===== src/rtl/dma_engine_pkg.sv =====
// Shared widths, register map, bit indices and types for the DMA engine.
package dma_engine_pkg;

   localparam int unsigned ADDR_W = 32;
   localparam int unsigned XLEN   = 32;

   localparam logic [ADDR_W-1:0] DMA_BASE_ADDR   = 32'h4000_0000;

   localparam logic [ADDR_W-1:0] DMA_SRC_OFFSET  = 32'h0000_0000;
   localparam logic [ADDR_W-1:0] DMA_DST_OFFSET  = 32'h0000_0004;
   localparam logic [ADDR_W-1:0] DMA_LEN_OFFSET  = 32'h0000_0008;
   localparam logic [ADDR_W-1:0] DMA_CTRL_OFFSET = 32'h0000_000C;
   localparam logic [ADDR_W-1:0] DMA_STAT_OFFSET = 32'h0000_0010;
   localparam logic [ADDR_W-1:0] DMA_CLR_OFFSET  = 32'h0000_0014;

   localparam int unsigned DMA_CTRL_START_BIT  = 0;
   localparam int unsigned DMA_CTRL_IRQ_EN_BIT = 1;
   localparam int unsigned DMA_STAT_BUSY_BIT   = 0;
   localparam int unsigned DMA_STAT_DONE_BIT   = 1;
   localparam int unsigned DMA_STAT_ERR_BIT    = 2;
   localparam int unsigned DMA_CLR_DONE_BIT    = 0;
   localparam int unsigned DMA_CLR_ERR_BIT     = 1;

   // Copy FSM states
   typedef enum logic [1:0] {
      ST_IDLE   = 2'd0,
      ST_READ   = 2'd1,
      ST_WRITE  = 2'd2,
      ST_FINISH = 2'd3
   } dma_state_e;

   // Bus-master request payload
   typedef struct packed {
      logic              req;
      logic              we;
      logic [ADDR_W-1:0] addr;
      logic [XLEN-1:0]   wdata;
   } dma_bus_t;

endpackage


===== src/rtl/dma_engine.sv =====
// Memory-to-memory word-copy DMA engine with MMIO register block and bus master.
module dma_engine
   import dma_engine_pkg::*;
(
   input  logic              clk,
   input  logic              rst_n,
   input  logic              mmio_req,
   input  logic              mmio_we,
   input  logic [ADDR_W-1:0] mmio_addr,
   input  logic [XLEN-1:0]   mmio_wdata,
   output logic [XLEN-1:0]   mmio_rdata,
   output logic              mmio_ready,
   output logic              dma_mem_req,
   output logic              dma_mem_we,
   output logic [ADDR_W-1:0] dma_mem_addr,
   output logic [XLEN-1:0]   dma_mem_wdata,
   input  logic [XLEN-1:0]   dma_mem_rdata,
   input  logic              dma_mem_ready,
   output logic              dma_irq
);

   localparam int unsigned REM_W = ADDR_W - 2;

   // Programmed registers and status
   logic [ADDR_W-1:0] r_src, r_dst, r_len;
   logic              r_irq_en, r_done, r_err, r_irq, r_irq_arm;
   // Transfer working state
   dma_state_e        r_state;
   logic [ADDR_W-1:0] r_cur_src, r_cur_dst;
   logic [REM_W-1:0]  r_remain;
   logic [XLEN-1:0]   r_buf;
   dma_bus_t          r_bus;

   // Next-state values
   logic [ADDR_W-1:0] w_src_nxt, w_dst_nxt, w_len_nxt;
   logic              w_irq_en_nxt, w_done_nxt, w_err_nxt, w_irq_nxt, w_irq_arm_nxt;
   dma_state_e        w_state_nxt;
   logic [ADDR_W-1:0] w_cur_src_nxt, w_cur_dst_nxt;
   logic [REM_W-1:0]  w_remain_nxt;
   logic [XLEN-1:0]   w_buf_nxt;
   dma_bus_t          w_bus_nxt;

   logic [2:0] w_idx;
   logic       w_wr;
   logic       w_busy;
   logic       w_bad_align;
   logic       w_unused_addr;

   assign w_idx         = mmio_addr[4:2];
   assign w_wr          = mmio_req & mmio_we;
   assign w_busy        = (r_state != ST_IDLE);
   assign w_bad_align   = |{r_len[1:0], r_src[1:0], r_dst[1:0]};
   assign w_unused_addr = ^{mmio_addr[ADDR_W-1:5], mmio_addr[1:0]};

   assign mmio_ready    = mmio_req;
   assign dma_mem_req   = r_bus.req;
   assign dma_mem_we    = r_bus.we;
   assign dma_mem_addr  = r_bus.addr;
   assign dma_mem_wdata = r_bus.wdata;
   assign dma_irq       = r_irq;

   // Combinational register readback
   always_comb begin
      mmio_rdata = '0;
      case (w_idx)
         DMA_SRC_OFFSET[4:2]:  mmio_rdata = r_src;
         DMA_DST_OFFSET[4:2]:  mmio_rdata = r_dst;
         DMA_LEN_OFFSET[4:2]:  mmio_rdata = r_len;
         DMA_CTRL_OFFSET[4:2]: mmio_rdata[DMA_CTRL_IRQ_EN_BIT] = r_irq_en;
         DMA_STAT_OFFSET[4:2]: begin
            mmio_rdata[DMA_STAT_BUSY_BIT] = w_busy;
            mmio_rdata[DMA_STAT_DONE_BIT] = r_done;
            mmio_rdata[DMA_STAT_ERR_BIT]  = r_err;
         end
         default: mmio_rdata = '0;
      endcase
   end

   // Next-state: register writes, START/CLR handling, copy FSM, master outputs
   always_comb begin
      w_src_nxt     = r_src;
      w_dst_nxt     = r_dst;
      w_len_nxt     = r_len;
      w_irq_en_nxt  = r_irq_en;
      w_done_nxt    = r_done;
      w_err_nxt     = r_err;
      w_irq_nxt     = r_irq;
      w_irq_arm_nxt = r_irq_arm;
      w_state_nxt   = r_state;
      w_cur_src_nxt = r_cur_src;
      w_cur_dst_nxt = r_cur_dst;
      w_remain_nxt  = r_remain;
      w_buf_nxt     = r_buf;
      w_bus_nxt     = r_bus;

      // Configuration writes are locked out while a copy is running
      if (w_wr && !w_busy) begin
         case (w_idx)
            DMA_SRC_OFFSET[4:2]: w_src_nxt = mmio_wdata;
            DMA_DST_OFFSET[4:2]: w_dst_nxt = mmio_wdata;
            DMA_LEN_OFFSET[4:2]: w_len_nxt = mmio_wdata;
            DMA_CTRL_OFFSET[4:2]: begin
               w_irq_en_nxt = mmio_wdata[DMA_CTRL_IRQ_EN_BIT];
               if (mmio_wdata[DMA_CTRL_START_BIT]) begin
                  w_done_nxt    = 1'b0;
                  w_err_nxt     = 1'b0;
                  w_irq_nxt     = 1'b0;
                  w_irq_arm_nxt = mmio_wdata[DMA_CTRL_IRQ_EN_BIT];
                  if (w_bad_align) begin
                     w_err_nxt  = 1'b1;
                     w_done_nxt = 1'b1;
                  end else if (r_len == '0) begin
                     w_done_nxt = 1'b1;
                  end else begin
                     w_state_nxt   = ST_READ;
                     w_cur_src_nxt = r_src;
                     w_cur_dst_nxt = r_dst;
                     w_remain_nxt  = r_len[ADDR_W-1:2];
                  end
               end
            end
            default: ;
         endcase
      end

      // W1C status clear; evaluated before FINISH so a same-cycle completion wins
      if (w_wr && (w_idx == DMA_CLR_OFFSET[4:2])) begin
         if (mmio_wdata[DMA_CLR_DONE_BIT]) begin
            w_done_nxt = 1'b0;
            w_irq_nxt  = 1'b0;
         end
         if (mmio_wdata[DMA_CLR_ERR_BIT]) w_err_nxt = 1'b0;
      end

      case (r_state)
         ST_READ: begin
            if (dma_mem_ready) begin
               w_buf_nxt   = dma_mem_rdata;
               w_state_nxt = ST_WRITE;
            end
         end
         ST_WRITE: begin
            if (dma_mem_ready) begin
               w_cur_src_nxt = r_cur_src + ADDR_W'(4);
               w_cur_dst_nxt = r_cur_dst + ADDR_W'(4);
               w_remain_nxt  = r_remain - REM_W'(1);
               w_state_nxt   = (r_remain == REM_W'(1)) ? ST_FINISH : ST_READ;
            end
         end
         ST_FINISH: begin
            w_done_nxt  = 1'b1;
            if (r_irq_arm) w_irq_nxt = 1'b1;
            w_state_nxt = ST_IDLE;
         end
         default: ;
      endcase

      // Master outputs registered from the upcoming state; held while stalled
      case (w_state_nxt)
         ST_READ: begin
            w_bus_nxt.req  = 1'b1;
            w_bus_nxt.we   = 1'b0;
            w_bus_nxt.addr = w_cur_src_nxt;
         end
         ST_WRITE: begin
            w_bus_nxt.req   = 1'b1;
            w_bus_nxt.we    = 1'b1;
            w_bus_nxt.addr  = w_cur_dst_nxt;
            w_bus_nxt.wdata = w_buf_nxt;
         end
         default: begin
            w_bus_nxt.req = 1'b0;
            w_bus_nxt.we  = 1'b0;
         end
      endcase
   end

   // State register
   always_ff @(posedge clk or negedge rst_n) begin
      if (!rst_n) begin
         r_src     <= '0;
         r_dst     <= '0;
         r_len     <= '0;
         r_irq_en  <= 1'b0;
         r_done    <= 1'b0;
         r_err     <= 1'b0;
         r_irq     <= 1'b0;
         r_irq_arm <= 1'b0;
         r_state   <= ST_IDLE;
         r_cur_src <= '0;
         r_cur_dst <= '0;
         r_remain  <= '0;
         r_buf     <= '0;
         r_bus     <= '0;
      end else begin
         r_src     <= w_src_nxt;
         r_dst     <= w_dst_nxt;
         r_len     <= w_len_nxt;
         r_irq_en  <= w_irq_en_nxt;
         r_done    <= w_done_nxt;
         r_err     <= w_err_nxt;
         r_irq     <= w_irq_nxt;
         r_irq_arm <= w_irq_arm_nxt;
         r_state   <= w_state_nxt;
         r_cur_src <= w_cur_src_nxt;
         r_cur_dst <= w_cur_dst_nxt;
         r_remain  <= w_remain_nxt;
         r_buf     <= w_buf_nxt;
         r_bus     <= w_bus_nxt;
      end
   end

endmodule


===== config.mk =====
export PLATFORM = asap7
export DESIGN_NAME = dma_engine
export DESIGN_NICKNAME = d
export VERILOG_FILES = /design/src/rtl/dma_engine_pkg.sv /design/src/rtl/dma_engine.sv
export SDC_FILE = /design/constraint.sdc
export NUM_CORES = 1
export LEC_CHECK = 0
export ABC_CLOCK_PERIOD_IN_PS = 330
export BUFFER_PORTS_ARGS = -buffer_cell BUFx2_ASAP7_75t_R
export CORE_ASPECT_RATIO = 0.7
export CORE_UTILIZATION = 59
export CORNER = BC
export CTS_CLUSTER_DIAMETER = 15
export DETAILED_ROUTE_END_ITERATION = 7
export PLACE_DENSITY = 0.92
export SETUP_SLACK_MARGIN = 15.0
export SYNTH_ARGS = -nofsm -noshare
export SYNTH_HDL_FRONTEND = slang
export SYNTH_SLANG_ARGS = --single-unit

===== constraint.sdc =====
# times in ps, capacitances in fF
create_clock -name clk -period 330 [get_ports clk]
set_input_delay 33 -clock clk [delete_from_list [all_inputs] [get_ports clk]]
set_output_delay 33 -clock clk [all_outputs]
set_load 2 [all_outputs]

==> run summary <==
Status = complete, no violations
Vias in the first global route = 15,590
Core area = 377.0 um2
RSZ-0062 raised after global routing = yes
Cell area after synthesis = 224.7 um2
Setup ws final = 11.56 ps
Cts bufs inserted = 16
Clock root buffer = BUFx8
Skew final = 6.844 ps
Avg Inst Size Synth = 0.1483 um2
Internal power = 3.420 mW
Comb power frac = 35.5%
Post-synthesis sequential area ratio = 49.78%
Pin slew with the least headroom to its limit = 210.1 ps
Skew-Pair Late Insertion Delay = 66 ps
Clk pwr share = 19.5%
DRC Markers = 0
Power Dens Cells = 19,190 mW/mm2
Worst-path clk slew = 18 ps
Die extent in x = 25.32 um
CP Class = reg -> reg
Count of different cell masters after synthesis = 43
Switching share of total power = 33.40%
Achievable Freq = 3.140 GHz
Critical Path RT = 390 ps
Min cycle time layout = 318.4 ps
Die Ht = 18.33 um
Max clock buf depth = 3
Fin crit share = 96.50%
DR vias/cell = 7.982
Via count = 17,700
Global-route wire length before repair = 8558 um
Sequential share of power = 45.0%
Synth warnings = 1
CP Capture Type = flip-flop
TritonRoute pass-1 iters = 4
Die area = 464.1 um2
Final Hold Fails = 0
Largest net degree at the start of global routing = 65
Final nets = 2,191
WL per Instance = 2.552 um
ANT nets after route = 0
Setup TNS = 0 ps
#FFs+latches synth = 295
Clock sinks = 295
Cells after Synth = 1,515
Io pins = 201
Htree depth = 1
Hold Path Class = in -> reg
Buffers added on ports = 171
Crit Path Max Fanout = 31
DR iter-0 viols = 605
Global route overflow = 0
FILL cells = 1,524
Gpl congestion = 0.6124
Syn-to-layout area delta = 19.11%
Startpoint type of the worst setup path = flip-flop
Share of cells above drive strength 1 = 34.18%
CTS tree = done
Hold slack = 2.473 ps
Post-DP HPWL = 3961 um
P_leak = 137.4 nW
Net Switching = 1.716 mW
Finish-stage setup viols = 0
Post-Route WL = 5660 um
GRT Total Usage = 14.30%
Max-slew violations = 0
Initial Utilization = 59.59%
Dpl ws = 20.81 ps
Max-cap violations = 0
Worst Path Arrival = 378 ps
Num rows = 60
Worst vdd ir = 10.70 mV
Slew Limit Headroom = 34.36%
Antenna fix cells = 0
## layer usage
metal	share of wire [%]	global-route usage, %	wire, um	vias to the layer above
M3	46	27.04	2603	2039
M6	0.14	0	8	0
M1	-	-	-	6068
M7	0	0	0	-
M5	2.7	2.302	151	6
M2	29	35.42	1652	9417
M4	22	6.312	1245	174
## power by group through the flow
stage / clock network (mW) / logic, mW / registers (mW)
4_1_cts: 0.993 / 1.80 / 2.30
3_3_place_gp: 0 / 1.73 / 2.32
3_5_place_dp: 0 / 1.76 / 2.33
2_1_floorplan: 0 / 1.36 / 2.27
5_1_grt: 1.03 / 1.89 / 2.33
6_report: 1.00 / 1.82 / 2.31
## logic make-up after synthesis
| group | share of synthesized area, % |
|---|---|
| AND/OR/NAND/NOR | 20.81 |
| AO/OA/AOI/OAI | 22.40 |
| flip-flops | 49.78 |
| buffers and inverters | 6.496 |
| XOR/XNOR | 0.4997 |
| other | 0.01947 |
## final cells by class
| type | instances | area (um2) | area share [%] |
|---|---|---|---|
| tie | 295 | 12.90 | 4.822 |
| timing repair buffer | 361 | 27.63 | 10.32 |
| inverter | 155 | 6.838 | 2.555 |
| multi-input combinational | 966 | 98.27 | 36.72 |
| tap | 120 | 3.499 | 1.308 |
| clock inverter | 1 | 0.3499 | 0.1308 |
| sequential | 295 | 111.8 | 41.79 |
| clock buffer | 25 | 6.284 | 2.348 |
## registers in the layout, indices dropped and copies added, names as in the netlist
register and flops:
dma_irq 1, r_remain 30, r_err 1, r_cur_dst 32
r_irq_arm 1, r_done 1, dma_mem_req 1, r_len 32
dma_mem_wdata 32, r_dst 32, dma_mem_we 1, r_buf 32
r_src 32, r_irq_en 1, r_state 2, r_cur_src 32
dma_mem_addr 32
## synth_stat cells
master       number  area, um2
AND2x2          107      9.360
AND2x4            3     0.4374
AND3x1           30      2.624
AND4x1           29      2.960
AND4x2            1     0.1166
AND5x1            7     0.8165
AND5x2            1     0.2916
AO211x2           1     0.2333
AO21x1          115      10.06
AO221x1          29      4.228
AO22x1            2     0.2624
AO32x1           21      2.449
AOI211x1         13      2.274
AOI21x1          24      2.799
AOI221x1          9      1.837
AOI22x1           3     0.4374
BUFx12f           1     0.2624
BUFx2            87      6.342
BUFx3             4     0.3499
BUFx4             1     0.1021
BUFx4f            1     0.1166
BUFx6f            4     0.5832
DFFASRHQNx1     295      111.8
INVx1           154      6.736
INVx5             1     0.1021
NAND2x1         153      13.38
NAND3x1           2     0.3208
NOR2x1           77      6.736
NOR2x2            1     0.1458
NOR3x1            1     0.1604
OA211x2          42      4.899
OA21x2          141      14.39
OA22x2            1     0.1458
OA33x2            4     0.5832
OAI21x1          19      2.216
OAI22x1          24      3.499
OR2x2            15      1.312
OR3x1            44      3.849
OR4x1            29      2.960
OR5x1            11      1.283
TIEHIx1           1    0.04374
XNOR2x2           6     0.9623
XOR2x2            1     0.1604
## repair_timing
action,in CTS,in global routing
setup endpoints to repair,0,32
hold buffers,133,0
setup buffers,0,2
endpoints found under the hold margin,248,0
gates resized for setup,0,1
## final timing paths
path	startpoint	endpoint	slack [ps]	cells after the start
worst max-delay path	r_state[0]$_DFF_PN0_	dma_mem_addr[27]$_DFFE_PN0P_	12	8
worst min-delay path	dma_mem_rdata[14]	r_buf[14]$_DFF_PN0_	2	4
max in group asynchronous	rst_n	dma_mem_wdata[24]$_DFFE_PN0P_	218	5
min in group asynchronous	rst_n	dma_mem_addr[30]$_DFFE_PN0P_	6	4
worst max register to register	r_state[0]$_DFF_PN0_	dma_mem_addr[27]$_DFFE_PN0P_	12	8
worst min register to register	r_cur_dst[29]$_DFF_PN0_	r_cur_dst[29]$_DFF_PN0_	42	1
## critical path, cell delays in order, from the launching register on
cell	delay (ps)
DFFASRHQNx1	59
AND4x2	35
AND5x2	38
AND2x4	23
AO221x1	31
AND2x4	28
NOR2x2	19
BUFx3	32
AO221x1	28
## cells in the final DEF (no fill, tap or decap), types with 26 or more instances in the layout
master,count
NOR2x1,77
BUFx2,306
OA211x2,42
AO221x1,29
DFFASRHQNx1,295
OA21x2,141
AO21x1,115
AND3x1,30
OR4x1,26
AND4x1,28
BUFx3,50
NAND2x1,153
INVx1,154
AND2x2,107
OR3x1,43
TIEHIx1,295
## per-stage QoR
step / utilization [%] / total power, mW / instance area (um2) / std cells
final: 70.97 / 5.136 / 267.6 / 2218
after global routing: 70.97 / 5.251 / 267.6 / 2218
after CTS: 70.92 / 5.093 / 267.4 / 2216
after detailed placement: 66.59 / 4.084 / 251.1 / 2057
after global placement: 66.59 / 4.043 / 251.1 / 2057
after floorplan: - / 3.627 / 237.5 / 1809
Power figures use the tool's default switching activity.
